This run uses the ASAP7 PDK with modified .lib files. The gates' delay, capacitance and power values were changed, so the results differ from those of the original ASAP7. The other PDK files (.lef, .gds, wire RC) are unchanged.

## src/rtl/div_pkg.sv

```systemverilog
// Shared definitions for the sequential non-restoring divider:
// controller states and iteration sizing.
package div_pkg;

    localparam int DEF_WIDTH = 8;
    localparam int N_ITER    = DEF_WIDTH;
    localparam int CNT_W     = $clog2(N_ITER);

    typedef enum logic [3:0] {
        IDLE   = 4'd0,
        LOAD_A = 4'd1,
        LOAD_Q = 4'd2,
        LOAD_M = 4'd3,
        CHECK  = 4'd4,
        ITER   = 4'd5,
        CORR   = 4'd6,
        OUT_R  = 4'd7,
        OUT_Q  = 4'd8,
        DONE   = 4'd9
    } state_t;

endpackage

```

## src/rtl/nonrestoring_divider_if.sv

```systemverilog
// Shared-bus connection of the divider: serial operand input,
// serial result output and completion/error flags.
interface nonrestoring_divider_if
    import div_pkg::*;
#(
    parameter int WIDTH = DEF_WIDTH
);
    logic             enable;
    logic [WIDTH-1:0] inbus;
    logic             done;
    logic             div_err;
    logic [WIDTH-1:0] outbus;

    modport master (
        output enable,
        output inbus,
        input  done,
        input  div_err,
        input  outbus
    );

    modport slave (
        input  enable,
        input  inbus,
        output done,
        output div_err,
        output outbus
    );
endinterface

```

## src/rtl/addsub_nbits.sv

```systemverilog
// Combinational two's complement adder/subtractor. Subtraction inverts b
// and injects the carry-in; the carry out of the top bit is dropped.
module addsub_nbits #(
    parameter int N = 9
) (
    input  logic [N-1:0] i_a,
    input  logic [N-1:0] i_b,
    input  logic         i_sub,
    output logic [N-1:0] o_sum
);
    logic [N-1:0] w_b_eff;

    // Conditional inversion of b, then add with sub as carry-in.
    always_comb begin
        w_b_eff = i_b ^ {N{i_sub}};
        o_sum   = i_a + w_b_eff + {{(N-1){1'b0}}, i_sub};
    end
endmodule

```

## src/rtl/nonrestoring_divider.sv

```systemverilog
// Sequential unsigned 2W-by-W non-restoring divider on the shared 8-bit bus.
// Operands arrive serially (dividend high, dividend low, divisor); the
// remainder then the quotient are presented on outbus, followed by a
// one-cycle done pulse. div_err flags divide-by-zero or quotient overflow.
//
//   state  | meaning
//   IDLE   | waiting for enable
//   LOAD_A | capture dividend high byte into A
//   LOAD_Q | capture dividend low byte into Q
//   LOAD_M | capture divisor into M
//   CHECK  | reject M==0 or quotient overflow (A_hi >= M)
//   ITER   | one shift + add/sub step per cycle, N_ITER cycles
//   CORR   | restore a negative final remainder
//   OUT_R  | present remainder
//   OUT_Q  | present quotient
//   DONE   | one-cycle completion pulse
module nonrestoring_divider
    import div_pkg::*;
#(
    parameter int WIDTH = DEF_WIDTH
) (
    input  logic                   clk,
    input  logic                   rst,
    nonrestoring_divider_if.slave  bus
);
    localparam logic [CNT_W-1:0] CNT_LAST = CNT_W'(N_ITER - 1);

    state_t             r_state;
    state_t             w_next;
    logic [WIDTH:0]     r_a;
    logic [WIDTH-1:0]   r_q;
    logic [WIDTH-1:0]   r_m;
    logic [CNT_W-1:0]   r_cnt;
    logic               r_err;

    logic [WIDTH:0]     w_m_ext;
    logic [WIDTH:0]     w_shift_a;
    logic [WIDTH:0]     w_as_a;
    logic               w_as_sub;
    logic [WIDTH:0]     w_as_sum;
    logic               w_bad_div;
    logic               w_done;
    logic [WIDTH-1:0]   w_outbus;

    assign w_m_ext   = {1'b0, r_m};
    assign w_shift_a = {r_a[WIDTH-1:0], r_q[WIDTH-1]};
    assign w_bad_div = (r_m == '0) || (r_a[WIDTH-1:0] >= r_m);

    // Adder operand select: shifted A with sign-driven op while iterating,
    // plain A + M during the final correction.
    always_comb begin
        w_as_a   = w_shift_a;
        w_as_sub = ~r_a[WIDTH];
        if (r_state == CORR) begin
            w_as_a   = r_a;
            w_as_sub = 1'b0;
        end
    end

    addsub_nbits #(
        .N (WIDTH + 1)
    ) u_addsub (
        .i_a   (w_as_a),
        .i_b   (w_m_ext),
        .i_sub (w_as_sub),
        .o_sum (w_as_sum)
    );

    // State register.
    always_ff @(posedge clk) begin
        if (rst) begin
            r_state <= IDLE;
        end else begin
            r_state <= w_next;
        end
    end

    // Next-state and output decode; outbus is zero except in OUT_R/OUT_Q.
    always_comb begin
        w_next   = r_state;
        w_done   = 1'b0;
        w_outbus = '0;
        case (r_state)
            IDLE:    if (bus.enable) w_next = LOAD_A;
            LOAD_A:  w_next = LOAD_Q;
            LOAD_Q:  w_next = LOAD_M;
            LOAD_M:  w_next = CHECK;
            CHECK:   w_next = w_bad_div ? DONE : ITER;
            ITER:    if (r_cnt == CNT_LAST) w_next = CORR;
            CORR:    w_next = OUT_R;
            OUT_R: begin
                w_outbus = r_a[WIDTH-1:0];
                w_next   = OUT_Q;
            end
            OUT_Q: begin
                w_outbus = r_q;
                w_next   = DONE;
            end
            DONE: begin
                w_done = 1'b1;
                w_next = IDLE;
            end
            default: w_next = IDLE;
        endcase
    end

    // Datapath: operand capture, iteration steps, correction, error flag.
    always_ff @(posedge clk) begin
        if (rst) begin
            r_a   <= '0;
            r_q   <= '0;
            r_m   <= '0;
            r_cnt <= '0;
            r_err <= 1'b0;
        end else begin
            case (r_state)
                IDLE:   if (bus.enable) r_err <= 1'b0;
                LOAD_A: r_a <= {1'b0, bus.inbus};
                LOAD_Q: r_q <= bus.inbus;
                LOAD_M: r_m <= bus.inbus;
                CHECK: begin
                    if (w_bad_div) begin
                        r_err <= 1'b1;
                    end else begin
                        r_cnt <= '0;
                    end
                end
                ITER: begin
                    r_a   <= w_as_sum;
                    r_q   <= {r_q[WIDTH-2:0], ~w_as_sum[WIDTH]};
                    r_cnt <= r_cnt + 1'b1;
                end
                CORR:   if (r_a[WIDTH]) r_a <= w_as_sum;
                default: ;
            endcase
        end
    end

    assign bus.done    = w_done;
    assign bus.div_err = r_err;
    assign bus.outbus  = w_outbus;
endmodule

```

## src/flat_wrapper.sv

```systemverilog
// flat-port wrapper written by rule: the top's interface ports become plain ports
module nonrestoring_divider_flat import div_pkg::*;
#(
    parameter int WIDTH = DEF_WIDTH
)
  (clk, rst, bus_enable, bus_inbus, bus_done, bus_div_err, bus_outbus);
  nonrestoring_divider_if #(.WIDTH(WIDTH)) bus_i ();
  input  logic clk;
  input  logic rst;
  input wire logic [$bits(bus_i.enable)-1:0] bus_enable;
  input wire logic [$bits(bus_i.inbus)-1:0] bus_inbus;
  output wire logic [$bits(bus_i.done)-1:0] bus_done;
  output wire logic [$bits(bus_i.div_err)-1:0] bus_div_err;
  output wire logic [$bits(bus_i.outbus)-1:0] bus_outbus;
  assign bus_i.enable = bus_enable;
  assign bus_i.inbus = bus_inbus;
  assign bus_done = bus_i.done;
  assign bus_div_err = bus_i.div_err;
  assign bus_outbus = bus_i.outbus;
  nonrestoring_divider #(.WIDTH(WIDTH)) u_core (.clk(clk), .rst(rst), .bus(bus_i));
endmodule
```

## config.mk

```make
export PLATFORM = asap7
export DESIGN_NAME = nonrestoring_divider_flat
export DESIGN_NICKNAME = d
export VERILOG_FILES = /design/src/rtl/div_pkg.sv /design/src/rtl/nonrestoring_divider_if.sv /design/src/rtl/addsub_nbits.sv /design/src/rtl/nonrestoring_divider.sv /design/src/flat_wrapper.sv
export SDC_FILE = /design/constraint.sdc
export NUM_CORES = 1
export LEC_CHECK = 0
export BUFFER_PORTS_ARGS = -buffer_cell BUFx2_ASAP7_75t_R
export CAP_MARGIN = 40
export CORE_MARGIN = 1.2
export CORE_UTILIZATION = 59
export CORNER = TC
export CTS_CLUSTER_DIAMETER = 10
export DETAILED_ROUTE_END_ITERATION = 7
export GPL_TIMING_DRIVEN = 0
export PLACE_DENSITY = 0.8
export SLEW_MARGIN = 20
export SYNTH_ARGS = -nofsm -noshare
export SYNTH_HDL_FRONTEND = slang
export SYNTH_SLANG_ARGS = --single-unit
export TC_NLDM_LIB_FILES = /design/modified/asap7sc7p5t_AO_RVT_TT_nldm_211120.lib /design/modified/asap7sc7p5t_INVBUF_RVT_TT_nldm_220122.lib /design/modified/asap7sc7p5t_OA_RVT_TT_nldm_211120.lib /design/modified/asap7sc7p5t_SIMPLE_RVT_TT_nldm_211120.lib /design/modified/asap7sc7p5t_SEQ_RVT_TT_nldm_220123.lib
```

## constraint.sdc

```tcl
# times in ps, capacitances in fF
create_clock -name clk -period 850 [get_ports clk]
set_clock_uncertainty 15 [all_clocks]
set_input_delay 0 -clock clk [delete_from_list [all_inputs] [get_ports clk]]
set_output_delay 0 -clock clk [all_outputs]
set_load 1 [all_outputs]
```

## asap7_excerpts/config.mk

```make
# Excerpt of asap7/config.mk
# A value set with ?= is a default, which the design's own settings replace.
export DONT_USE_CELLS          = *x1p*_ASAP7* *xp*_ASAP7*
export DONT_USE_CELLS          += SDF* ICG*
export PLACE_DENSITY ?= 0.60
export MIN_ROUTING_LAYER       ?= M2
export MIN_CLK_ROUTING_LAYER   ?= M4
export MAX_ROUTING_LAYER       ?= M7
```

## asap7_excerpts/tech.lef

```lef
# Excerpt of asap7/lef/asap7_tech_1x_201209.lef
LAYER M1
  TYPE ROUTING ;
  DIRECTION VERTICAL ;
  PITCH 0.036 ;
  WIDTH 0.018 ;
END M1
LAYER M2
  TYPE ROUTING ;
  DIRECTION HORIZONTAL ;
  WIDTH 0.018 ;
  PITCH 0.045 0.036 ;
END M2
LAYER M3
  TYPE ROUTING ;
  DIRECTION VERTICAL ;
  PITCH 0.036 ;
  WIDTH 0.018 ;
END M3
LAYER M4
  TYPE ROUTING ;
  DIRECTION HORIZONTAL ;
  PITCH 0.048 ;
  WIDTH 0.024 ;
END M4
LAYER M5
  TYPE ROUTING ;
  DIRECTION VERTICAL ;
  PITCH 0.048 ;
  WIDTH 0.024 ;
END M5
LAYER M6
  TYPE ROUTING ;
  DIRECTION HORIZONTAL ;
  PITCH 0.064 ;
  WIDTH 0.032 ;
END M6
LAYER M7
  TYPE ROUTING ;
  DIRECTION VERTICAL ;
  PITCH 0.064 ;
  WIDTH 0.032 ;
  TYPE ROUTING ;
  DIRECTION VERTICAL ;
END M7
# Excerpt of asap7/lef/asap7sc7p5t_28_R_1x_220121a.lef
SITE asap7sc7p5t
  CLASS CORE ;
  SIZE 0.054 BY 0.270 ;
END asap7sc7p5t
```

## asap7_excerpts/setRC.tcl

```tcl
# Excerpt of asap7/setRC.tcl
# Resistance in kohm and capacitance in fF, per um of wire. Final timing uses extracted values instead.
set_layer_rc -layer M2 -resistance 4.62311E-02 -capacitance 1.84542E-01
set_layer_rc -layer M3 -resistance 3.63251E-02 -capacitance 1.53955E-01
set_layer_rc -layer M4 -resistance 2.03083E-02 -capacitance 1.89434E-01
set_layer_rc -layer M5 -resistance 1.93005E-02 -capacitance 1.71593E-01
set_layer_rc -layer M6 -resistance 1.18619E-02 -capacitance 1.76146E-01
set_layer_rc -layer M7 -resistance 1.25311E-02 -capacitance 1.47030E-01
set_wire_rc -signal -resistance 3.23151E-02 -capacitance 1.73323E-01
set_wire_rc -clock -resistance 5.13971E-02 -capacitance 1.44549E-01
```

## asap7_excerpts/modified/cells.lib

```liberty
/* modified .lib (not the original values) */
/* Excerpt of the modified library that the flow read. It holds, for a selection of cell families,
   the type with the most total area after synthesis of the first run. It also covers part of the
   worst setup path after synthesis of the first run. Some of that path's arcs have their delay
   table, with only the index points near the path's slews and loads. Where several tables fit an
   arc's edges, the slowest sets its delay; tables that set no delay on this path are left out. The
   other tables are samples, cut to their first index points. All files have the units and
   conditions of the first. Other cells, attributes and tables are omitted. */
/* /design/modified/asap7sc7p5t_AO_RVT_TT_nldm_211120.lib (modified) */
library (asap7sc7p5t_AO_RVT_TT_nldm_211120) {
  delay_model : table_lookup;
  capacitive_load_unit (1,ff);
  leakage_power_unit : "1pW";
  time_unit : "1ps";
  voltage_unit : "1V";
  nom_voltage : 0.7;
  lu_table_template (delay_template_7x7_x1) {
    variable_1 : input_net_transition;
    variable_2 : total_output_net_capacitance;
  }
  cell (AO21x1_ASAP7_75t_R) {
    area : 0.08748;
    leakage_power () {
      value : 69.1598;
    }
    pin (Y) {
      direction : output;
      function : "(A1 * A2) + (B)";
    }
    pin (A1) {
      direction : input;
      capacitance : 0.461501;
    }
    pin (A2) {
      direction : input;
      capacitance : 0.473117;
    }
    pin (B) {
      direction : input;
      capacitance : 0.473712;
    }
  }
  cell (AOI22x1_ASAP7_75t_R) {
    area : 0.1458;
    pin (Y) {
      direction : output;
      function : "(!A1 * !B1) + (!A1 * !B2) + (!A2 * !B1) + (!A2 * !B2)";
      timing () {
        related_pin : "B1";
        timing_sense : negative_unate;
        timing_type : combinational;
        when : "(!A1 * !A2 * B2)";
        cell_fall (delay_template_7x7_x1) {
          index_1 ("10, 20, 40, 80");
          index_2 ("0.72, 1.44");
          values ( \
            "16.193, 19.4604", \
            "19.4882, 23.0142", \
            "24.4381, 28.659", \
            "31.6093, 36.9404" \
          );
        }
      }
    }
    pin (A1) {
      direction : input;
      capacitance : 0.889138;
    }
    pin (A2) {
      direction : input;
      capacitance : 1.00054;
    }
    pin (B1) {
      direction : input;
      capacitance : 0.811288;
    }
    pin (B2) {
      direction : input;
      capacitance : 0.930721;
    }
  }
}
/* /design/modified/asap7sc7p5t_INVBUF_RVT_TT_nldm_220122.lib (modified) */
library (asap7sc7p5t_INVBUF_RVT_TT_nldm_211120) {
  lu_table_template (delay_template_7x7_x1) {
    variable_1 : input_net_transition;
    variable_2 : total_output_net_capacitance;
  }
  power_lut_template (power_template_7x7_x1) {
    variable_1 : input_transition_time;
    variable_2 : total_output_net_capacitance;
  }
  cell (BUFx2_ASAP7_75t_R) {
    area : 0.0729;
    leakage_power () {
      value : 79.1271;
    }
    pin (Y) {
      direction : output;
      function : "A";
      internal_power () {
        related_pin : "A";
        rise_power (power_template_7x7_x1) {
          index_1 ("5, 10");
          index_2 ("1.44, 2.88");
          values ( \
            "0.133821, 0.14022", \
            "0.131014, 0.136882" \
          );
        }
      }
    }
    pin (A) {
      direction : input;
      capacitance : 0.427423;
    }
  }
  cell (BUFx6f_ASAP7_75t_R) {
    area : 0.1458;
    pin (Y) {
      direction : output;
      function : "A";
      timing () {
        related_pin : "A";
        timing_sense : positive_unate;
        timing_type : combinational;
        cell_rise (delay_template_7x7_x1) {
          index_1 ("40, 80, 160");
          index_2 ("2.88, 5.76, 11.52");
          values ( \
            "25.9458, 28.5502, 33.0521", \
            "33.0827, 35.8093, 40.3895", \
            "42.4467, 45.4669, 50.2803" \
          );
        }
      }
    }
    pin (A) {
      direction : input;
      capacitance : 0.962296;
    }
  }
  cell (INVx1_ASAP7_75t_R) {
    area : 0.04374;
    leakage_power () {
      value : 30.6953;
    }
    pin (Y) {
      direction : output;
      function : "!A";
    }
    pin (A) {
      direction : input;
      capacitance : 0.576533;
    }
  }
  cell (INVx5_ASAP7_75t_R) {
    area : 0.10206;
    pin (Y) {
      direction : output;
      function : "!A";
      timing () {
        related_pin : "A";
        timing_sense : negative_unate;
        timing_type : combinational;
        cell_rise (delay_template_7x7_x1) {
          index_1 ("10, 20");
          index_2 ("2.88, 5.76");
          values ( \
            "11.637, 15.2444", \
            "15.3861, 20.1757" \
          );
        }
      }
    }
    pin (A) {
      direction : input;
      capacitance : 2.70397;
    }
  }
}
/* /design/modified/asap7sc7p5t_OA_RVT_TT_nldm_211120.lib (modified) */
library (asap7sc7p5t_OA_RVT_TT_nldm_211120) {
  lu_table_template (delay_template_7x7_x1) {
    variable_1 : input_net_transition;
    variable_2 : total_output_net_capacitance;
  }
  cell (OA211x2_ASAP7_75t_R) {
    area : 0.11664;
    leakage_power () {
      value : 153.693;
    }
    pin (Y) {
      direction : output;
      function : "(A1 * B * C) + (A2 * B * C)";
      timing () {
        related_pin : "A2";
        timing_sense : positive_unate;
        timing_type : combinational;
        cell_fall (delay_template_7x7_x1) {
          index_1 ("10, 20");
          index_2 ("1.44, 2.88");
          values ( \
            "33.2159, 37.2141", \
            "36.1514, 40.1452" \
          );
        }
      }
    }
    pin (A1) {
      direction : input;
      capacitance : 0.419759;
    }
    pin (A2) {
      direction : input;
      capacitance : 0.444541;
    }
    pin (B) {
      direction : input;
      capacitance : 0.338678;
    }
    pin (C) {
      direction : input;
      capacitance : 0.34783;
    }
  }
}
/* /design/modified/asap7sc7p5t_SIMPLE_RVT_TT_nldm_211120.lib (modified) */
library (asap7sc7p5t_SIMPLE_RVT_TT_nldm_211120) {
  lu_table_template (delay_template_7x7_x1) {
    variable_1 : input_net_transition;
    variable_2 : total_output_net_capacitance;
  }
  power_lut_template (power_template_7x7_x1) {
    variable_1 : input_transition_time;
    variable_2 : total_output_net_capacitance;
  }
  cell (AND2x2_ASAP7_75t_R) {
    area : 0.08748;
    pin (Y) {
      direction : output;
      function : "(A * B)";
      timing () {
        related_pin : "B";
        timing_sense : positive_unate;
        timing_type : combinational;
        cell_rise (delay_template_7x7_x1) {
          index_1 ("10, 20");
          index_2 ("1.44, 2.88, 5.76");
          values ( \
            "35.1401, 41.1612, 51.6329", \
            "40.2305, 46.2071, 56.7099" \
          );
        }
      }
    }
    pin (A) {
      direction : input;
      capacitance : 0.410827;
    }
    pin (B) {
      direction : input;
      capacitance : 0.447374;
    }
  }
  cell (AND3x1_ASAP7_75t_R) {
    area : 0.08748;
    leakage_power () {
      value : 103.783;
    }
    pin (Y) {
      direction : output;
      function : "(A * B * C)";
    }
    pin (A) {
      direction : input;
      capacitance : 0.501292;
    }
    pin (B) {
      direction : input;
      capacitance : 0.470063;
    }
    pin (C) {
      direction : input;
      capacitance : 0.469446;
    }
  }
  cell (FAx1_ASAP7_75t_R) {
    area : 0.20412;
    leakage_power () {
      value : 152.776;
    }
    pin (CON) {
      direction : output;
      function : "(!A * !B) + (!A * !CI) + (!B * !CI)";
      timing () {
        related_pin : "A";
        timing_sense : negative_unate;
        timing_type : combinational;
        when : "(!B * CI)";
        cell_fall (delay_template_7x7_x1) {
          index_1 ("10, 20, 40");
          index_2 ("0.72, 1.44");
          values ( \
            "16.8281, 21.2139", \
            "19.4608, 23.8431", \
            "23.7104, 28.5998" \
          );
        }
      }
    }
    pin (SN) {
      direction : output;
      function : "(A * B * !CI) + (A * !B * CI) + (!A * B * CI) + (!A * !B * !CI)";
    }
    pin (A) {
      direction : input;
      capacitance : 1.58946;
    }
    pin (B) {
      direction : input;
      capacitance : 1.73714;
    }
    pin (CI) {
      direction : input;
      capacitance : 1.30018;
    }
  }
  cell (NAND2x1_ASAP7_75t_R) {
    area : 0.08748;
    leakage_power () {
      value : 91.2355;
    }
    pin (Y) {
      direction : output;
      function : "(!A) + (!B)";
      timing () {
        related_pin : "A";
        timing_sense : negative_unate;
        timing_type : combinational;
        cell_rise (delay_template_7x7_x1) {
          index_1 ("5, 10, 20");
          index_2 ("0.72, 1.44");
          values ( \
            "12.8676, 16.5432", \
            "14.9947, 18.791", \
            "19.5309, 23.2556" \
          );
        }
      }
      internal_power () {
        related_pin : "B";
        rise_power (power_template_7x7_x1) {
          index_1 ("5, 10");
          index_2 ("0.72, 1.44, 2.88");
          values ( \
            "0.178383, 0.185479, 0.191227", \
            "0.171366, 0.176925, 0.183356" \
          );
        }
      }
    }
    pin (A) {
      direction : input;
      capacitance : 0.950576;
    }
    pin (B) {
      direction : input;
      capacitance : 0.950718;
    }
  }
  cell (NOR2x1_ASAP7_75t_R) {
    area : 0.08748;
    leakage_power () {
      value : 68.9328;
    }
    pin (Y) {
      direction : output;
      function : "(!A * !B)";
      timing () {
        related_pin : "A";
        timing_sense : negative_unate;
        timing_type : combinational;
        cell_rise (delay_template_7x7_x1) {
          index_1 ("5, 10");
          index_2 ("0.72, 1.44, 2.88");
          values ( \
            "10.1608, 13.2324, 19.2834", \
            "11.8069, 14.9027, 20.9853" \
          );
        }
      }
    }
    pin (A) {
      direction : input;
      capacitance : 0.821115;
    }
    pin (B) {
      direction : input;
      capacitance : 0.834088;
    }
  }
  cell (OR3x1_ASAP7_75t_R) {
    area : 0.08748;
    leakage_power () {
      value : 54.3326;
    }
    pin (Y) {
      direction : output;
      function : "(A) + (B) + (C)";
    }
    pin (A) {
      direction : input;
      capacitance : 0.526443;
    }
    pin (B) {
      direction : input;
      capacitance : 0.492225;
    }
    pin (C) {
      direction : input;
      capacitance : 0.49248;
    }
  }
  cell (OR4x1_ASAP7_75t_R) {
    area : 0.10206;
    pin (Y) {
      direction : output;
      function : "(A) + (B) + (C) + (D)";
      timing () {
        related_pin : "C";
        timing_sense : positive_unate;
        timing_type : combinational;
        cell_fall (delay_template_7x7_x1) {
          index_1 ("10, 20, 40");
          index_2 ("1.44, 2.88");
          values ( \
            "43.1474, 50.0846", \
            "45.2861, 52.2044", \
            "49.3235, 56.2306" \
          );
        }
      }
    }
    pin (A) {
      direction : input;
      capacitance : 0.530596;
    }
    pin (B) {
      direction : input;
      capacitance : 0.491151;
    }
    pin (C) {
      direction : input;
      capacitance : 0.487522;
    }
    pin (D) {
      direction : input;
      capacitance : 0.504836;
    }
  }
  cell (XNOR2x1_ASAP7_75t_R) {
    area : 0.17496;
    pin (Y) {
      direction : output;
      function : "(A * B) + (!A * !B)";
      timing () {
        related_pin : "A";
        timing_sense : positive_unate;
        timing_type : combinational;
        when : "B";
        cell_fall (delay_template_7x7_x1) {
          index_1 ("10, 20, 40, 80");
          index_2 ("0.72, 1.44");
          values ( \
            "20.9431, 23.3509", \
            "24.477, 26.9443", \
            "30.2201, 32.678", \
            "38.137, 40.8306" \
          );
        }
      }
    }
    pin (A) {
      direction : input;
      capacitance : 1.42839;
    }
    pin (B) {
      direction : input;
      capacitance : 1.42537;
    }
  }
  cell (XNOR2x2_ASAP7_75t_R) {
    area : 0.16038;
    leakage_power () {
      value : 276.748;
    }
    pin (Y) {
      direction : output;
      function : "(A * B) + (!A * !B)";
    }
    pin (A) {
      direction : input;
      capacitance : 0.914296;
    }
    pin (B) {
      direction : input;
      capacitance : 0.883927;
    }
  }
}
/* /design/modified/asap7sc7p5t_SEQ_RVT_TT_nldm_220123.lib (modified) */
library (asap7sc7p5t_SEQ_RVT_TT_nldm_220123) {
  lu_table_template (delay_template_7x7) {
    variable_1 : input_net_transition;
    variable_2 : total_output_net_capacitance;
  }
  power_lut_template (passive_power_template_7x1) {
    variable_1 : input_transition_time;
  }
  cell (DFFHQNx1_ASAP7_75t_R) {
    area : 0.2916;
    leakage_power () {
      value : 165.411;
    }
    pin (QN) {
      direction : output;
      function : "IQN";
      timing () {
        related_pin : "CLK";
        timing_sense : non_unate;
        timing_type : rising_edge;
        cell_fall (delay_template_7x7) {
          index_1 ("5, 10");
          index_2 ("1.44, 2.88, 5.76");
          values ( \
            "69.8682, 81.344, 98.4923", \
            "72.2658, 83.7427, 100.892" \
          );
        }
      }
    }
    pin (CLK) {
      direction : input;
      capacitance : 0.507968;
      internal_power () {
        when : "(!D * !QN)";
        fall_power (passive_power_template_7x1) {
          index_1 ("5, 10");
          values ( \
            "0.602529, 0.598925" \
          );
        }
      }
    }
    pin (D) {
      direction : input;
      capacitance : 0.59794;
    }
    ff (IQN,IQNN) {
      clocked_on : "CLK";
      next_state : "!D";
    }
  }
}
```

The following results are with the modified .lib, not the original.
### Yosys cells after proc, flatten, opt, wreduce, memory -nomap -nowiden

Index checks and enable logic that the tools add are counted.

| word-level totals | value |
|---|---|
| logic and storage cells | 56 |
| bits in registers | 33 |
| input port bits | 11 |
| memory bits (writable) | 0 |
| output and inout port bits | 10 |
| memories kept | 0 |
| bits in latches | 0 |
| bits in read-only memories | 0 |

| operators by class | value |
|---|---|
| reductions and logical operators | 11 |
| shift operators | 0 |
| $mul | 0 |
| magnitude comparators | 1 |
| bitwise logic cells | 3 |
| $add $sub $neg | 3 |
| divide/modulo/power cells | 0 |
| mux-type cells | 16 |
| eq/ne operators | 15 |

Operator list:

| operator | number |
|---|---|
| 4-bit one-hot mux with 9 select lines | 1 |
| 8-bit one-hot mux with 2 select lines | 2 |
| 9-bit one-hot mux with 3 select lines | 1 |
| 9-bit two-way mux | 2 |
| 4-bit by 3-bit equality test with 1-bit output, second input constant | 4 |
| 4-bit two-way mux | 3 |
| 9-bit by 1-bit adder with 9-bit output | 1 |
| 9-bit adder | 1 |
| 8-bit by 9-bit XOR with 9-bit output | 1 |
| 4-bit by 2-bit equality test with 1-bit output, second input constant | 2 |
| 4-bit equality test, second input constant | 2 |
| 8-bit greater-or-equal comparator | 1 |
| 8-bit zero test | 1 |
| 2-bit by 1-bit != test with 1-bit output, second input constant | 3 |
| 3-bit one-hot mux with 2 select lines | 1 |
| 2-bit AND reduction | 3 |
| 2-bit nonzero test | 3 |
| 4-bit by 1-bit equality test with 1-bit output, second input constant | 1 |
| 4-bit zero test | 1 |
| 1-bit two-way mux | 4 |
| 2-bit != test, second input constant | 2 |
| 3-bit by 1-bit adder with 3-bit output, second input constant | 1 |
| 3-bit equality test, second input constant | 1 |
| 3-bit two-way mux | 1 |
| other kinds (5) | 6 |

### Depth between registers and ports, before layout

Gate-level depths: netlist of the first run.

| logic depth | value |
|---|---|
| word-level depth | 7 |
| gate-level depth with buffers | 16 |
| depth with buffers taken out | 13 |

### Hierarchy

Synthesis of the first run repeated with hierarchy kept, for this count alone.

| second synthesis, totals | value |
|---|---|
| cell total of the unflattened synthesis | 359 |
| area total of the unflattened synthesis | 42.574 um^2 |

Modules (own cells, without submodules):

| module | area each (um^2) | times used | cells an instance | seq. area each (um^2) |
|---|---|---|---|---|
| nonrestoring_divider | 31.580 | 1 | 262 | 9.623 |
| addsub_nbits | 10.993 | 1 | 97 | 0.000 |

### Worst setup path after synthesis of the first run

No wires, ideal clock.

| path | value |
|---|---|
| path kind | reg-to-reg |
| start point | register u_core.r_state[2] |
| end point | register u_core.r_q[0] |
| period minus slack after synthesis | 635.5 ps |
| slack | 214.5 ps |
| library setup time | 6.8 ps |
| path buffers | 3 |
| data required time | 828.2 ps |
| cell stages (with the launch flop) | 17 |
| arrival | 613.7 ps |
| cell sequence | DFFHQNx1 > BUFx12f > INVx5 > AND4x2 > BUFx6f > AND2x2 > AO21x1 > FAx1 > INVx1 > AO211x2 > AOI22x1 > OR4x1 > AO31x2 > AO21x1 > XNOR2x1 > OA211x2 > BUFx6f |

| on the way | value |
|---|---|
| word-level cells in the longest chain between the ends | 7 |
| elaborated cells between the ends (all ways) | 11 |
| classes of those cells | add/sub (2); eq/ne (3); mux (3); bitwise (2); reduce/logical (1) |

Ends and longest elaborated chain:

| element | line | source |
|---|---|---|
| start: declaration | nonrestoring_divider.sv:28 | `state_t r_state;` |
| start signal: assignment | nonrestoring_divider.sv:74 | `r_state <= w_next;` |
| 4-bit by 3-bit equality test with 1-bit output | nonrestoring_divider.sv:54 | `if (r_state == CORR) begin` |
| 1-bit two-way mux | nonrestoring_divider.sv:54 |  |
| 8-bit by 9-bit XOR with 9-bit output | addsub_nbits.sv:15 | `w_b_eff = i_b ^ {N{i_sub}};` |
| 9-bit adder | addsub_nbits.sv:16 | `o_sum = i_a + w_b_eff + {{(N-1){1'b0}}, i_sub};` |
| 9-bit by 1-bit adder with 9-bit output | addsub_nbits.sv:16 |  |
| 1-bit inverter | nonrestoring_divider.sv:130 | `r_q <= {r_q[WIDTH-2:0], ~w_as_sum[WIDTH]};` |
| 8-bit one-hot mux with 2 select lines | nonrestoring_divider.sv:116 | `case (r_state)` |
| end signal: assignment | nonrestoring_divider.sv:119 | `LOAD_Q: r_q <= bus.inbus;` |
| end signal: assignment | nonrestoring_divider.sv:130 |  |
| end: declaration | nonrestoring_divider.sv:31 | `logic [WIDTH-1:0] r_q;` |

Parallel ways exist; a longest one is shown, timed or not.
A chain may end at the register's enable or synchronous reset.

### Worst setup path after layout of the first run

| path | value |
|---|---|
| start point | register u_core.r_state[1] |
| end point | register u_core.r_q[0] |

The elaborated chain is that of the path after synthesis.

### Cells and area after synthesis of the first run, for the excerpt's cell types

Cells by type:

| cell | number | area (um^2) |
|---|---|---|
| DFFHQNx1 | 33 | 9.623 |
| NAND2x1 | 33 | 2.887 |
| BUFx2 | 36 | 2.624 |
| OA211x2 | 22 | 2.566 |
| XNOR2x2 | 16 | 2.566 |
| AO21x1 | 29 | 2.537 |
| AND3x1 | 20 | 1.750 |
| AND2x2 | 19 | 1.662 |
| OR3x1 | 19 | 1.662 |
| INVx1 | 34 | 1.487 |
| OR4x1 | 5 | 0.510 |
| NOR2x1 | 4 | 0.350 |
| AOI22x1 | 2 | 0.292 |
| BUFx6f | 2 | 0.292 |
| FAx1 | 1 | 0.204 |
| XNOR2x1 | 1 | 0.175 |
| INVx5 | 1 | 0.102 |
| other types (26) | 93 | 12.553 |
| total | 370 | 43.842 |

### Slew, load and delay along the worst setup path after synthesis of the first run

No wires, ideal clock.

| launch | value |
|---|---|
| path kind | reg-to-reg |
| clock arrival at the launching flip-flop | 0.0 ps |

Arcs:

| cell | arc | edges | input slew (ps) | fanout | load (fF) | cell delay (ps) | arrival at the output (ps) |
|---|---|---|---|---|---|---|---|
| DFFHQNx1 | CLK->QN | rise->fall | 0.0 | 1 | 1.87 | 70.9 | 70.9 |
| BUFx12f | A->Y | fall->fall | 38.6 | 10 | 7.43 | 29.3 | 100.2 |
| INVx5 | A->Y | fall->rise | 11.2 | 8 | 4.03 | 13.6 | 113.8 |
| AND4x2 | C->Y | rise->rise | 15.4 | 6 | 3.32 | 72.4 | 186.2 |
| BUFx6f | A->Y | rise->rise | 43.5 | 10 | 6.06 | 29.4 | 215.6 |
| AND2x2 | B->Y | rise->rise | 15.0 | 1 | 0.47 | 33.6 | 249.2 |
| AO21x1 | B->Y | rise->rise | 13.8 | 1 | 1.59 | 31.5 | 280.7 |
| FAx1 | A->CON | rise->fall | 29.0 | 2 | 1.36 | 25.5 | 306.2 |
| INVx1 | A->Y | fall->rise | 33.6 | 3 | 2.15 | 33.2 | 339.4 |
| AO211x2 | C->Y | rise->rise | 39.9 | 2 | 1.65 | 51.1 | 390.4 |
| AOI22x1 | B1->Y | rise->fall | 22.2 | 1 | 0.49 | 18.9 | 409.3 |
| OR4x1 | C->Y | fall->fall | 26.9 | 2 | 1.78 | 48.3 | 457.6 |
| AO31x2 | A1->Y | fall->fall | 22.9 | 2 | 1.26 | 34.3 | 491.9 |
| AO21x1 | A2->Y | fall->fall | 13.6 | 2 | 1.90 | 40.4 | 532.3 |
| XNOR2x1 | A->Y | fall->fall | 27.0 | 2 | 1.40 | 28.8 | 561.1 |
| OA211x2 | A2->Y | fall->fall | 18.3 | 1 | 0.96 | 34.3 | 595.4 |
| BUFx6f | A->Y | fall->fall | 14.1 | 1 | 0.59 | 18.2 | 613.7 |

| end of the path | value |
|---|---|
| arrival | 613.7 ps |
| data required time | 828.2 ps |
| slack | 214.5 ps |

The following results are with the modified .lib, not the original.
==> qor.yml, run 1 <==
outcome:
  run_status: "finished clean"
timing:
  final.period_utilization_pct: 82.1
  rsz0062_at_grt: "false"
  tightest_slew_ps: 116
  holdWs_ps: 2.90
  final_max_slew_viol_count: 0
  max_slew_margin_pct: 63.8
  fin_setup_tns_ps: 0
  period_needed_ps: 698
  layout_setup_ws_ps: 152
  setup-violations-final: 0
  max_clock_freq_mhz: 1430
  report.final.hold_viol_count: 0
worst_setup_path:
  timing.reg2reg.worst_path_depth: 15
  r2r_start: "u_core.r_state[1]$_SDFFE_PP0P_"
  worst_ep_required_time_ps: 876
  slowest_stage_cell_cp: "AND4x2_ASAP7_75t_R"
  crit_path_cell_trace: "INVx2 -> AND4x2 -> BUFx6f -> AND2x2 -> AO21x1 -> FAx1 -> INVx1 -> AO211x2 -> AOI22x1 -> OR4x1 -> AO31x2 -> AO21x1 -> XNOR2x1 -> OA211x2 -> BUFx6f"
  start_kind: "register"
  worstSetupPathType: "register to register"
  worst_path_largest_cell_delay_ps: 90
  worst_r2r_endpoint: "u_core.r_q[0]$_SDFFE_PP0P_"
  reg2reg_slack_ps: 152
  arrival_ps: 724
  timing.critical_path.fanout_max: 10
  timing.critical_path.to_type: "register"
floorplanning:
  die_y_um: 11.0
  initial_core_util_pct: 61.4
  num_io_pins: 21
  rows: 31
  die_wd_um: 11.0
  core_area_um2: 71.4
  die_area_um2: 121
power_and_ir_drop:
  vdd_ir_drop_max_v: 0.000721
  p_leak_nw: 38.9
  powerDensity_nw_per_um2: 2360
job:
  maxCapViolations: 0
cts:
  root_buffer_cell: "BUFx2_ASAP7_75t_R"
  insertion_delay_ps: 55
  path_clk_slew_ps: 34
  cts.path.max_buffers: 2
  tritoncts: "done"
  cts_max_level: 2
  numCtsBuffers: 5
  cts_sinks: 33
detailed_routing:
  route.detailed.vias_per_inst: 7.44
  wl_per_cell_um: 2.00
  drt-pass1-iter-count: 4
  drt_drc_violations_left: 0
  antenna_left: 0
  route.final.wire_length_um: 963
  drc_marker_count_from_the_first_detailed_route_iteration: 97
  vias: 3580
yosys:
  synth.distinct_cells: 43
  netlist_top_cells_area: "DFFHQNx1_ASAP7_75t_R, NAND2x1_ASAP7_75t_R, BUFx2_ASAP7_75t_R"
  synthFlopType: "DFFHQNx1_ASAP7_75t_R"
  synth_fp_nets: 382
  ys_seq_elements: 33
  post_synthesis_sequential_area_ratio_pct: 21.9
  netlist_area_um2: 43.8
  yosys.area.top_type_share_pct: 21.9
  yosys_warnings: 1
  synth_largest_area_cell: "DFFHQNx1_ASAP7_75t_R"
  share_of_async_settable_or_async_resettable_flops_after_synthesis_pct: 0
  instance_count_of_the_mapped_netlist: 370
  syn_area_per_cell_um2: 0.118
placement:
  place_congestion: 0.570
  detailedPlace.worstSlack_ps: 170
  dpl.hpwl_um: 725
  place_inst: 451
  port_buffers: 19
min_path:
  min_path_type: "primary input to register"
  min_to: "u_core.r_cnt[2]$_SDFFE_PP0P_"
  hold_path.startpoint: "rst"
  timing.hold.worst_path_depth: 5
global_routing:
  global_route_total_usage_across_every_layer_pct: 9.79
  vias_in_the_first_global_route: 3244
  wire_length_of_the_first_global_routing_pass_mm: 1.55
  grt_start_max_net_pins: 11
  grt_overflow_total: 0
final_layout:
  insertedDiodeCount: 0
  fin_nets: 430
  area_growth_from_synthesis_to_layout_pct: 12.7
  post_route_cells_drive_above_1_share_pct: 45.3
  final-instance-count-excl-fill: 481
[worst max-delay path: cells and delay by family (launching register included)]
family | cells | cell delay (ps)
compound gates | 6 | 220
simple gates | 3 | 177
buf+inv | 4 | 124
flops | 1 | 89
xor+xnor | 1 | 30
fa+ha+maj | 1 | 27
[through the flow]
stage / instance area (um2) / total power [mW] / utilization (%)
CTS: 49.4 / 0.116 / 69.2
global placement: 47.0 / 0.0892 / 65.9
floorplan: 43.8 / 0.0850 / -
detailed placement: 47.0 / 0.0894 / 65.9
finish: 49.4 / 0.117 / 69.2
global route: 49.4 / 0.120 / 69.2
[Yosys cell counts, types with 2 or more instances]
cell / instances
AND2x2_ASAP7_75t_R: 19
AO221x1_ASAP7_75t_R: 6
OR3x1_ASAP7_75t_R: 19
XOR2x2_ASAP7_75t_R: 4
DFFHQNx1_ASAP7_75t_R: 33
AOI21x1_ASAP7_75t_R: 8
AND5x1_ASAP7_75t_R: 2
OR4x1_ASAP7_75t_R: 5
BUFx2_ASAP7_75t_R: 36
OR2x2_ASAP7_75t_R: 4
BUFx6f_ASAP7_75t_R: 2
NOR2x1_ASAP7_75t_R: 4
AO21x2_ASAP7_75t_R: 2
AOI221x1_ASAP7_75t_R: 4
INVx1_ASAP7_75t_R: 34
OA21x2_ASAP7_75t_R: 15
AO22x1_ASAP7_75t_R: 3
AOI22x1_ASAP7_75t_R: 2
AO211x2_ASAP7_75t_R: 6
BUFx3_ASAP7_75t_R: 2
AO21x1_ASAP7_75t_R: 29
OA211x2_ASAP7_75t_R: 22
OAI21x1_ASAP7_75t_R: 4
OAI22x1_ASAP7_75t_R: 9
AND4x1_ASAP7_75t_R: 7
AO32x1_ASAP7_75t_R: 3
OA22x2_ASAP7_75t_R: 4
NAND2x1_ASAP7_75t_R: 33
XNOR2x2_ASAP7_75t_R: 16
AND3x1_ASAP7_75t_R: 20
[metal layers]
metal | wire length, um | global-route usage (%)
M7 | 0 | 0
M4 | 103 | 1.80
M3 | 490 | 20.6
M6 | 0 | 0
M2 | 346 | 22.5
M5 | 23 | 2.23
[how the worst max path moves through the flow]
stage | from | to | slack (ps) | cells after the start
after global placement | u_core.r_state[2]$_SDFFE_PP0P_ | u_core.r_q[0]$_SDFFE_PP0P_ | 174 | 16
after CTS | u_core.r_state[2]$_SDFFE_PP0P_ | u_core.r_q[0]$_SDFFE_PP0P_ | 159 | 16
after global routing | u_core.r_state[2]$_SDFFE_PP0P_ | u_core.r_q[0]$_SDFFE_PP0P_ | 136 | 16
final | u_core.r_state[1]$_SDFFE_PP0P_ | u_core.r_q[0]$_SDFFE_PP0P_ | 152 | 15
after floorplan | u_core.r_state[2]$_SDFFE_PP0P_ | u_core.r_q[0]$_SDFFE_PP0P_ | 215 | 16
after detailed placement | u_core.r_state[2]$_SDFFE_PP0P_ | u_core.r_q[0]$_SDFFE_PP0P_ | 170 | 16
[power breakdown]
| part | internal (mW) | switching (mW) |
|---|---|---|
| Combinational | 0.0186 | 0.0164 |
| Sequential | 0.0517 | 0.00218 |
| Clock | 0.0111 | 0.0167 |
| Total | 0.0813 | 0.0353 |
[placed cells by master (no fill, tap or decap), types with 3 or more instances in the layout]
cell type / Yosys / layout
OR2x2_ASAP7_75t_R: 4 / 4
NOR2x1_ASAP7_75t_R: 4 / 4
DFFHQNx1_ASAP7_75t_R: 33 / 33
OA211x2_ASAP7_75t_R: 22 / 22
AO221x1_ASAP7_75t_R: 6 / 6
AND4x1_ASAP7_75t_R: 7 / 7
OAI21x1_ASAP7_75t_R: 4 / 4
OR4x1_ASAP7_75t_R: 5 / 5
OR3x1_ASAP7_75t_R: 19 / 19
AOI221x1_ASAP7_75t_R: 4 / 4
AOI21x1_ASAP7_75t_R: 8 / 8
AO21x1_ASAP7_75t_R: 29 / 29
AND2x2_ASAP7_75t_R: 19 / 19
BUFx2_ASAP7_75t_R: 36 / 82
XOR2x2_ASAP7_75t_R: 4 / 4
AO32x1_ASAP7_75t_R: 3 / 3
XNOR2x2_ASAP7_75t_R: 16 / 16
OA21x2_ASAP7_75t_R: 15 / 15
AO211x2_ASAP7_75t_R: 6 / 6
AND3x1_ASAP7_75t_R: 20 / 20
NAND2x1_ASAP7_75t_R: 33 / 33
AO22x1_ASAP7_75t_R: 3 / 3
OAI22x1_ASAP7_75t_R: 9 / 9
INVx1_ASAP7_75t_R: 34 / 34
OA22x2_ASAP7_75t_R: 4 / 4
[sequential cells by signal, summed over array words and instances, names as in the netlist]
register,cells
u_core.r_m,8
u_core.r_cnt,3
u_core.r_a,9
u_core.r_state,4
u_core.bus.div_err,1
u_core.r_q,8
[final cells by class]
cell class                 count  area (um2)
multi-input combinational    260        29.2
clock buffer                   7       0.685
buffer                        41        3.35
sequential                    33        9.62
clock inverter                 1      0.0875
inverter                      36        1.65
tap                           62        1.81
timing repair buffer          41        2.99
fill                         387        22.0
[what timing repair did]
item,in CTS,in global routing
endpoints found under the setup margin,0,0
setup buffers,0,0
hold buffers,22,0
hold endpoints to repair,22,0
gates resized for setup,0,0
[kinds of logic after synthesis]
family          synth area share [%]
compound gates                  33.1
xor+xnor                        7.72
fa+ha+maj                      0.765
buf+inv                         11.4
flops                           21.9
simple gates                    25.1
Note: power is estimated with default switching activity, not from simulation.
==> run 2: changes to the inputs <==
- ABC_AREA: unset -> 1
- CORE_UTILIZATION: 59 -> 55
- PLACE_DENSITY: 0.8 -> 0.78
- clock period: 850 -> 595 ps (I/O delays scaled with it)
The following results are with the modified .lib, not the original.
==> qor.yml, run 2 <==
detailed_routing:
  drc_marker_count_from_the_first_detailed_route_iteration: 44  # -55%
  antenna_left: 0  # unchanged
  route.detailed.vias_per_inst: 6.68  # -10%
  route.final.wire_length_um: 827  # -14%
  drt_drc_violations_left: 0  # unchanged
  drt-pass1-iter-count: 4  # unchanged
  wl_per_cell_um: 1.77  # -11%
  vias: 3114  # -13%
worst_setup_path:
  timing.critical_path.from: "u_core.r_state[0]$_SDFFE_PP0P_"
  start_kind: "register"
  crit_cells: 16  # +1
  critical_path_buf_inv_count: 4  # unchanged
  timing.critical_path.to: "u_core.r_a[8]$_SDFFE_PP0P_"
  crit_path_cell_trace: "INVx2 -> NOR2x1 -> NAND2x2 -> BUFx6f -> NAND2x1 -> OAI21x1 -> FAx1 -> INVx1 -> NOR3x1 -> OAI21x1 -> NOR2x1 -> NOR2x1 -> OAI21x1 -> OAI21x1 -> OAI21x1 -> INVx2"
  worst_r2r_endpoint: "u_core.r_a[8]$_SDFFE_PP0P_"
  worstSetupPathType: "register to register"
  timing.critical_path.fanout_max: 10  # unchanged
  timing.critical_path.to_type: "register"
  worst_path_largest_cell_delay_ps: 104  # +14 ps
  timing.reg2reg.worst_path_depth: 16  # +1
  worst_ep_required_time_ps: 620  # -256 ps
  r2r_start: "u_core.r_state[0]$_SDFFE_PP0P_"
  slowest_stage_cell_cp: "DFFHQNx1_ASAP7_75t_R"
  reg2reg_slack_ps: 59  # -93 ps
  cpLargestDelayFamily: "simple AND/OR/NAND/NOR gates"
  critPathMostFrequentCell: "OAI21x1_ASAP7_75t_R"
  arrival_ps: 561  # -163 ps
power_and_ir_drop:
  netSwitchingFraction_pct: 39.4  # +9.1 points
  power.internal_mw: 0.171  # +110%
  powerDensity_nw_per_um2: 6030  # +160%
  post-layout-total-power_mw: 0.281  # +140%
  p_leak_nw: 34.3  # -12%
  power.sequential.fraction_pct: 33.1  # -13 points
  vdd_ir_drop_max_v: 0.00138  # +91%
  comb_power_share_pct: 51.9  # +22 points
  clockPowerShare_pct: 15.0  # -8.8 points
  power_switching_mw: 0.111  # +210%
floorplanning:
  num_io_pins: 21  # unchanged
  initial_core_util_pct: 56.3  # -5.1 points
  core_area_um2: 71.0  # -0.63%
  die_wd_um: 10.9  # -0.89%
  die_area_um2: 119  # -1.8%
  rows: 31  # unchanged
  die_y_um: 10.9  # -0.89%
global_routing:
  wire_length_of_the_first_global_routing_pass_mm: 1.35  # -13%
  grt_overflow_total: 0  # unchanged
  grt_start_max_net_pins: 11  # unchanged
  vias_in_the_first_global_route: 2949  # -9.1%
  global_route_total_usage_across_every_layer_pct: 8.63  # -1.2 points
yosys:
  yosys_warnings: 1  # unchanged
  share_of_async_settable_or_async_resettable_flops_after_synthesis_pct: 0  # unchanged
  netlist_top_cells_area: "DFFHQNx1_ASAP7_75t_R, OAI21x1_ASAP7_75t_R, NOR2x1_ASAP7_75t_R"
  syn_area_per_cell_um2: 0.117  # -1.1%
  synth_fp_nets: 353  # -7.6%
  ys_seq_elements: 33  # unchanged
  yosys.area.top_type_share_pct: 24.1  # +2.1 points
  synth.most_common_cell: "INVx1_ASAP7_75t_R"
  synthFlopType: "DFFHQNx1_ASAP7_75t_R"
  synth_largest_area_cell: "DFFHQNx1_ASAP7_75t_R"
  netlist_area_um2: 39.9  # -8.9%
  synth.distinct_cells: 32  # -26%
  instance_count_of_the_mapped_netlist: 341  # -7.8%
  synth.top_cells.by_count: "INVx1_ASAP7_75t_R, NOR2x1_ASAP7_75t_R, DFFHQNx1_ASAP7_75t_R, OAI21x1_ASAP7_75t_R, NAND2x1_ASAP7_75t_R"
  post_synthesis_sequential_area_ratio_pct: 24.1  # +2.1 points
outcome:
  run_status: "finished clean"
placement:
  port_buffers: 20  # +1
  place_congestion: 0.563  # -1.2%
  dpl.hpwl_um: 620  # -15%
timing:
  holdWs_ps: 8.04  # +5.14 ps
  final_max_slew_viol_count: 0  # unchanged
  setup-violations-final: 0  # unchanged
  max_slew_margin_pct: 54.8  # -9.0 points
  fin_setup_tns_ps: 0  # unchanged
  rsz0062_at_grt: "false"
  period_needed_ps: 536  # -162 ps
  final.period_utilization_pct: 90.0  # +8.0 points
  max_clock_freq_mhz: 1870  # +30%
  report.final.hold_viol_count: 0  # unchanged
  tightest_slew_ps: 145  # +28.8 ps
cts:
  root_buffer_cell: "BUFx2_ASAP7_75t_R"
  cts.path.max_buffers: 2  # unchanged
  cts_sinks: 33  # unchanged
  numCtsBuffers: 5  # unchanged
  ctsResizeCount: 0  # unchanged
  insertion_delay_ps: 54  # about the same
  path_clk_slew_ps: 35  # about the same
  cts_max_level: 2  # unchanged
  tritoncts: "done"
final_layout:
  largest_registers: "u_core.r_a x9, u_core.r_m x8, u_core.r_q x8"
  post_route_cells_drive_above_1_share_pct: 38.9  # -6.5 points
  fin_nets: 415  # -3.5%
  layout_commonest_cell: "BUFx2_ASAP7_75t_R"
  largest_register_ffs: 9  # unchanged
  top_register: "u_core.r_a"
  area_growth_from_synthesis_to_layout_pct: 16.7
  leading_cell_types_in_the_layout_fill_and_taps_excluded: "BUFx2_ASAP7_75t_R, INVx1_ASAP7_75t_R, NOR2x1_ASAP7_75t_R, OAI21x1_ASAP7_75t_R, DFFHQNx1_ASAP7_75t_R"
  insertedDiodeCount: 0  # unchanged
job:
  maxCapViolations: 0  # unchanged
min_path:
  min_path_type: "primary input to register"
run 2: cells by family after synthesis:
logic type	synth area share [%]
flip-flops	24.1
AND/OR/NAND/NOR	21.2
AO/OA/AOI/OAI	35.7
buffers and inverters	10.3
XOR/XNOR	7.81
adder cells (fa/ha/maj)	0.839
run 2: power by group through the flow:
stage          clock network, mW  logic [mW]  registers, mW
2_1_floorplan                  0       0.128         0.0945
3_3_place_gp                   0       0.140         0.0962
3_5_place_dp                   0       0.141         0.0963
4_1_cts                   0.0425       0.145         0.0930
5_1_grt                   0.0449       0.154         0.0937
6_report                  0.0423       0.146         0.0931
run 2: layout make-up:
class | instances | area [um2]
multi-input combinational | 233 | 26.2
fill | 394 | 24.3
sequential | 33 | 9.62
timing repair buffer | 55 | 4.01
inverter | 59 | 2.80
tap | 62 | 1.81
buffer | 16 | 1.33
clock buffer | 7 | 0.773
clock inverter | 1 | 0.0729
run 2: how the worst min path moves through the flow:
stage / startpoint / to / slack, ps / cells after the start
floorplan: rst / u_core.r_a[0]$_SDFFE_PP0P_ / -19 / 1
global placement: rst / u_core.r_a[0]$_SDFFE_PP0P_ / 9 / 2
detailed placement: rst / u_core.r_a[0]$_SDFFE_PP0P_ / 9 / 2
CTS: bus_inbus[0] / u_core.r_q[0]$_SDFFE_PP0P_ / 0.4 / 5
global route: bus_inbus[5] / u_core.r_m[5]$_SDFFE_PP0P_ / 6 / 5
finish: rst / u_core.r_a[0]$_SDFFE_PP0P_ / 8 / 6
run 2: worst register-to-register path: cells and delay by family (launching register included):
kind | cells | stage delay, ps
fa+ha+maj | 1 | 24
buf+inv | 4 | 128
flops | 1 | 104
compound gates | 5 | 87
simple gates | 6 | 165
run 2: what timing repair did:
action                                  CTS  global route
endpoints found under the setup margin    0             0
setup buffers                             0             0
endpoints found under the hold margin    30             2
hold buffers                             33             2
run 2: metal layers:
layer | vias up | wire length (um) | track usage, %
M3 | 153 | 424 | 18.2
M7 | - | 0 | 0
M4 | 23 | 69 | 1.82
M1 | 1239 | - | -
M2 | 1699 | 315 | 19.6
M5 | 0 | 18 | 2.02
M6 | 0 | 0 | 0
run 2: per-stage QoR:
step                utilization (%)  setup WS (ps)  cells  area (um2)
detailed placement             60.9           67.4    423        43.2
CTS                            65.5           65.9    464        46.5
floorplan                         -            110    341        39.9
finish                         65.7           59.3    466        46.6
global placement               60.9           70.6    423        43.2
global route                   65.7           41.6    466        46.6
==> run 3: changes to the inputs <==
- CORE_UTILIZATION: 55 -> 59
- PLACE_DENSITY: 0.78 -> 0.8
- clock period: 595 -> 510 ps (I/O delays scaled with it)
The following results are with the modified .lib, not the original.
==> qor.yml, run 3 (same netlist as run 2, synthesis figures left out) <==
detailed_routing:
  wl_per_cell_um: 1.78  # +0.37%
  route.final.wire_length_um: 839  # +1.5%
  vias: 3150  # +1.2%
  antenna_left: 0  # unchanged
  drc_marker_count_from_the_first_detailed_route_iteration: 55  # +25%
  drt-pass1-iter-count: 4  # unchanged
  drt_drc_violations_left: 0  # unchanged
  route.detailed.vias_per_inst: 6.69  # about the same
floorplanning:
  rows: 29  # -6.5%
  num_io_pins: 21  # unchanged
  core_area_um2: 63.8  # -10%
  die_wd_um: 10.6  # -2.7%
  die_area_um2: 113  # -5.3%
  initial_core_util_pct: 62.6  # +6.3 points
  die_y_um: 10.6  # -2.7%
worst_setup_path:
  critical_path_buf_inv_count: 4  # unchanged
  crit_path_cell_trace: "INVx2 -> NOR2x1 -> NAND2x2 -> BUFx6f -> NAND2x1 -> OAI21x1 -> FAx1 -> INVx1 -> NOR3x1 -> OAI21x1 -> NOR2x1 -> NOR2x1 -> OAI21x1 -> OAI21x1 -> OAI21x1 -> INVx2"
  timing.reg2reg.worst_path_depth: 16  # unchanged
  critPathMostFrequentCell: "OAI21x1_ASAP7_75t_R"
  start_kind: "register"
  worstSetupPathType: "register to register"
  slowest_stage_cell_cp: "DFFHQNx1_ASAP7_75t_R"
  worst_ep_required_time_ps: 533  # -87 ps
  r2r_start: "u_core.r_state[0]$_SDFFE_PP0P_"
  arrival_ps: 507  # -54 ps
  timing.critical_path.fanout_max: 10  # unchanged
  timing.critical_path.to_type: "register"
  worst_path_largest_cell_delay_ps: 86  # -18 ps
  worst_r2r_endpoint: "u_core.r_a[8]$_SDFFE_PP0P_"
  cpLargestDelayFamily: "simple AND/OR/NAND/NOR gates"
  reg2reg_slack_ps: 27  # -32 ps
placement:
  port_buffers: 20  # unchanged
  detailed_place.area_um2: 43.1  # -0.27%
  place_inst: 419  # -0.95%
  place_congestion: 0.564  # +0.20%
  dpl.hpwl_um: 607  # -2.0%
power_and_ir_drop:
  clockPowerShare_pct: 15.0  # about the same
  powerDensity_nw_per_um2: 6970  # +15%
  power_switching_mw: 0.130  # +17%
  post-layout-total-power_mw: 0.329  # +17%
  comb_power_share_pct: 52.2  # +0.3 points
  vdd_ir_drop_max_v: 0.00154  # +12%
  netSwitchingFraction_pct: 39.3  # about the same
  p_leak_nw: 35.4  # +2.9%
  power.internal_mw: 0.200  # +17%
  power.sequential.fraction_pct: 32.8  # -0.3 points
min_path:
  min_to: "u_core.r_a[0]$_SDFFE_PP0P_"
  timing.hold.worst_path_depth: 6  # unchanged
  hold_path.startpoint: "rst"
  min_path_type: "primary input to register"
job:
  maxCapViolations: 0  # unchanged
final_layout:
  largest_register_ffs: 9  # unchanged
  post_route_cells_drive_above_1_share_pct: 40.2  # +1.3 points
  layout_commonest_cell: "BUFx2_ASAP7_75t_R"
  fin_area_um2: 47.3  # +1.4%
  final_core_util_pct: 74.1  # +8.4 points
  insertedDiodeCount: 0  # unchanged
  largest_registers: "u_core.r_a x9, u_core.r_m x8, u_core.r_q x8"
  leading_cell_types_in_the_layout_fill_and_taps_excluded: "BUFx2_ASAP7_75t_R, INVx1_ASAP7_75t_R, NOR2x1_ASAP7_75t_R, OAI21x1_ASAP7_75t_R, DFFHQNx1_ASAP7_75t_R"
  area_growth_from_synthesis_to_layout_pct: 18.4
  fin_nets: 424  # +2.2%
  top_register: "u_core.r_a"
  final-instance-count-excl-fill: 471  # +1.1%
cts:
  cts.path.max_buffers: 2  # unchanged
  numCtsBuffers: 5  # unchanged
  insertion_delay_ps: 55  # about the same
  root_buffer_cell: "BUFx2_ASAP7_75t_R"
  tritoncts: "done"
  cts_max_level: 2  # unchanged
  path_clk_slew_ps: 35  # about the same
  cts_sinks: 33  # unchanged
timing:
  setup-violations-final: 0  # unchanged
  tightest_slew_ps: 142  # -2.57 ps
  period_needed_ps: 483  # -52.6 ps
  final.period_utilization_pct: 94.7  # +4.7 points
  fin_setup_tns_ps: 0  # unchanged
  report.final.hold_viol_count: 0  # unchanged
  rsz0062_at_grt: "false"
  max_clock_freq_mhz: 2070  # +11%
  max_slew_margin_pct: 55.6  # +0.80 points
  final_max_slew_viol_count: 0  # unchanged
global_routing:
  grt_start_max_net_pins: 11  # unchanged
  wire_length_of_the_first_global_routing_pass_mm: 1.34  # -0.74%
  grt_overflow_total: 0  # unchanged
  global_route_total_usage_across_every_layer_pct: 9.25  # +0.62 points
  vias_in_the_first_global_route: 2872  # -2.6%
outcome:
  run_status: "finished clean"
==> run 3: changes by cell type in the layout (fill, tap and decap cells not counted) <==
| cell | before | now |
|---|---|---|
| BUFx3_ASAP7_75t_R | 1 | 10 |
==> run 3: layout make-up <==
cell class | instances | area (um2)
Multi-Input combinational cell | 233 | 26.2
Fill cell | 336 | 16.6
Sequential cell | 33 | 9.62
Timing Repair Buffer | 64 | 4.80
Inverter | 59 | 2.80
Tap cell | 58 | 1.69
Buffer | 16 | 1.33
Clock buffer | 7 | 0.773
Clock inverter | 1 | 0.0729
==> run 3: stage by stage <==
stage / worst slack (ps) / hold WS [ps]
4_1_cts: 6.88 / 1.33
3_5_place_dp: -13.9 / 9.96
2_1_floorplan: 25.3 / -18.9
6_report: 27.0 / 10.3
5_1_grt: 5.03 / 10.2
3_3_place_gp: -9.37 / 10.3
==> run 3: worst max-delay path by stage <==
stage,start,endpoint,slack (ps),depth (start not counted)
2_1_floorplan,u_core.r_state[0]$_SDFFE_PP0P_,u_core.r_a[8]$_SDFFE_PP0P_,25,16
3_3_place_gp,u_core.r_state[0]$_SDFFE_PP0P_,u_core.r_a[8]$_SDFFE_PP0P_,-9,16
3_5_place_dp,u_core.r_state[0]$_SDFFE_PP0P_,u_core.r_a[8]$_SDFFE_PP0P_,-14,16
4_1_cts,u_core.r_state[1]$_SDFFE_PP0P_,u_core.r_a[8]$_SDFFE_PP0P_,7,14
5_1_grt,u_core.r_state[3]$_SDFFE_PP0P_,u_core.r_a[8]$_SDFFE_PP0P_,5,16
6_report,u_core.r_state[0]$_SDFFE_PP0P_,u_core.r_a[8]$_SDFFE_PP0P_,27,16
==> run 3: repair_timing <==
item,in CTS,in global routing
endpoints found under the setup margin,3,3
pin swaps,0,2
hold buffers,34,1
gates resized for setup,0,0
endpoints found under the hold margin,30,1
setup buffers,3,6
==> run 3: routing by layer <==
layer / vias to the layer above / track usage, % / wire length, um
M7: - / 0 / 0
M2: 1718 / 21.6 / 332
M3: 157 / 19.3 / 428
M1: 1254 / - / -
M4: 18 / 1.95 / 62
M5: 3 / 1.50 / 12
M6: 0 / 0 / 2
==> run 3: power groups by stage <==
stage | clock [mW] | sequential (mW) | combinational [mW]
detailed placement | 0 | 0.112 | 0.165
finish | 0.0495 | 0.108 | 0.172
CTS | 0.0494 | 0.108 | 0.171
floorplan | 0 | 0.110 | 0.150
global placement | 0 | 0.112 | 0.163
global route | 0.0516 | 0.109 | 0.180
==> run 3: worst reg2reg max path, stage by stage (launching register included) <==
cell                  delay [ps]
DFFHQNx1_ASAP7_75t_R          86
INVx2_ASAP7_75t_R             37
NOR2x1_ASAP7_75t_R            25
NAND2x2_ASAP7_75t_R           32
BUFx6f_ASAP7_75t_R            32
NAND2x1_ASAP7_75t_R           17
OAI21x1_ASAP7_75t_R           16
FAx1_ASAP7_75t_R              24
INVx1_ASAP7_75t_R             27
NOR3x1_ASAP7_75t_R            28
OAI21x1_ASAP7_75t_R           26
NOR2x1_ASAP7_75t_R            28
NOR2x1_ASAP7_75t_R            17
OAI21x1_ASAP7_75t_R           15
OAI21x1_ASAP7_75t_R           18
OAI21x1_ASAP7_75t_R           13
INVx2_ASAP7_75t_R             13
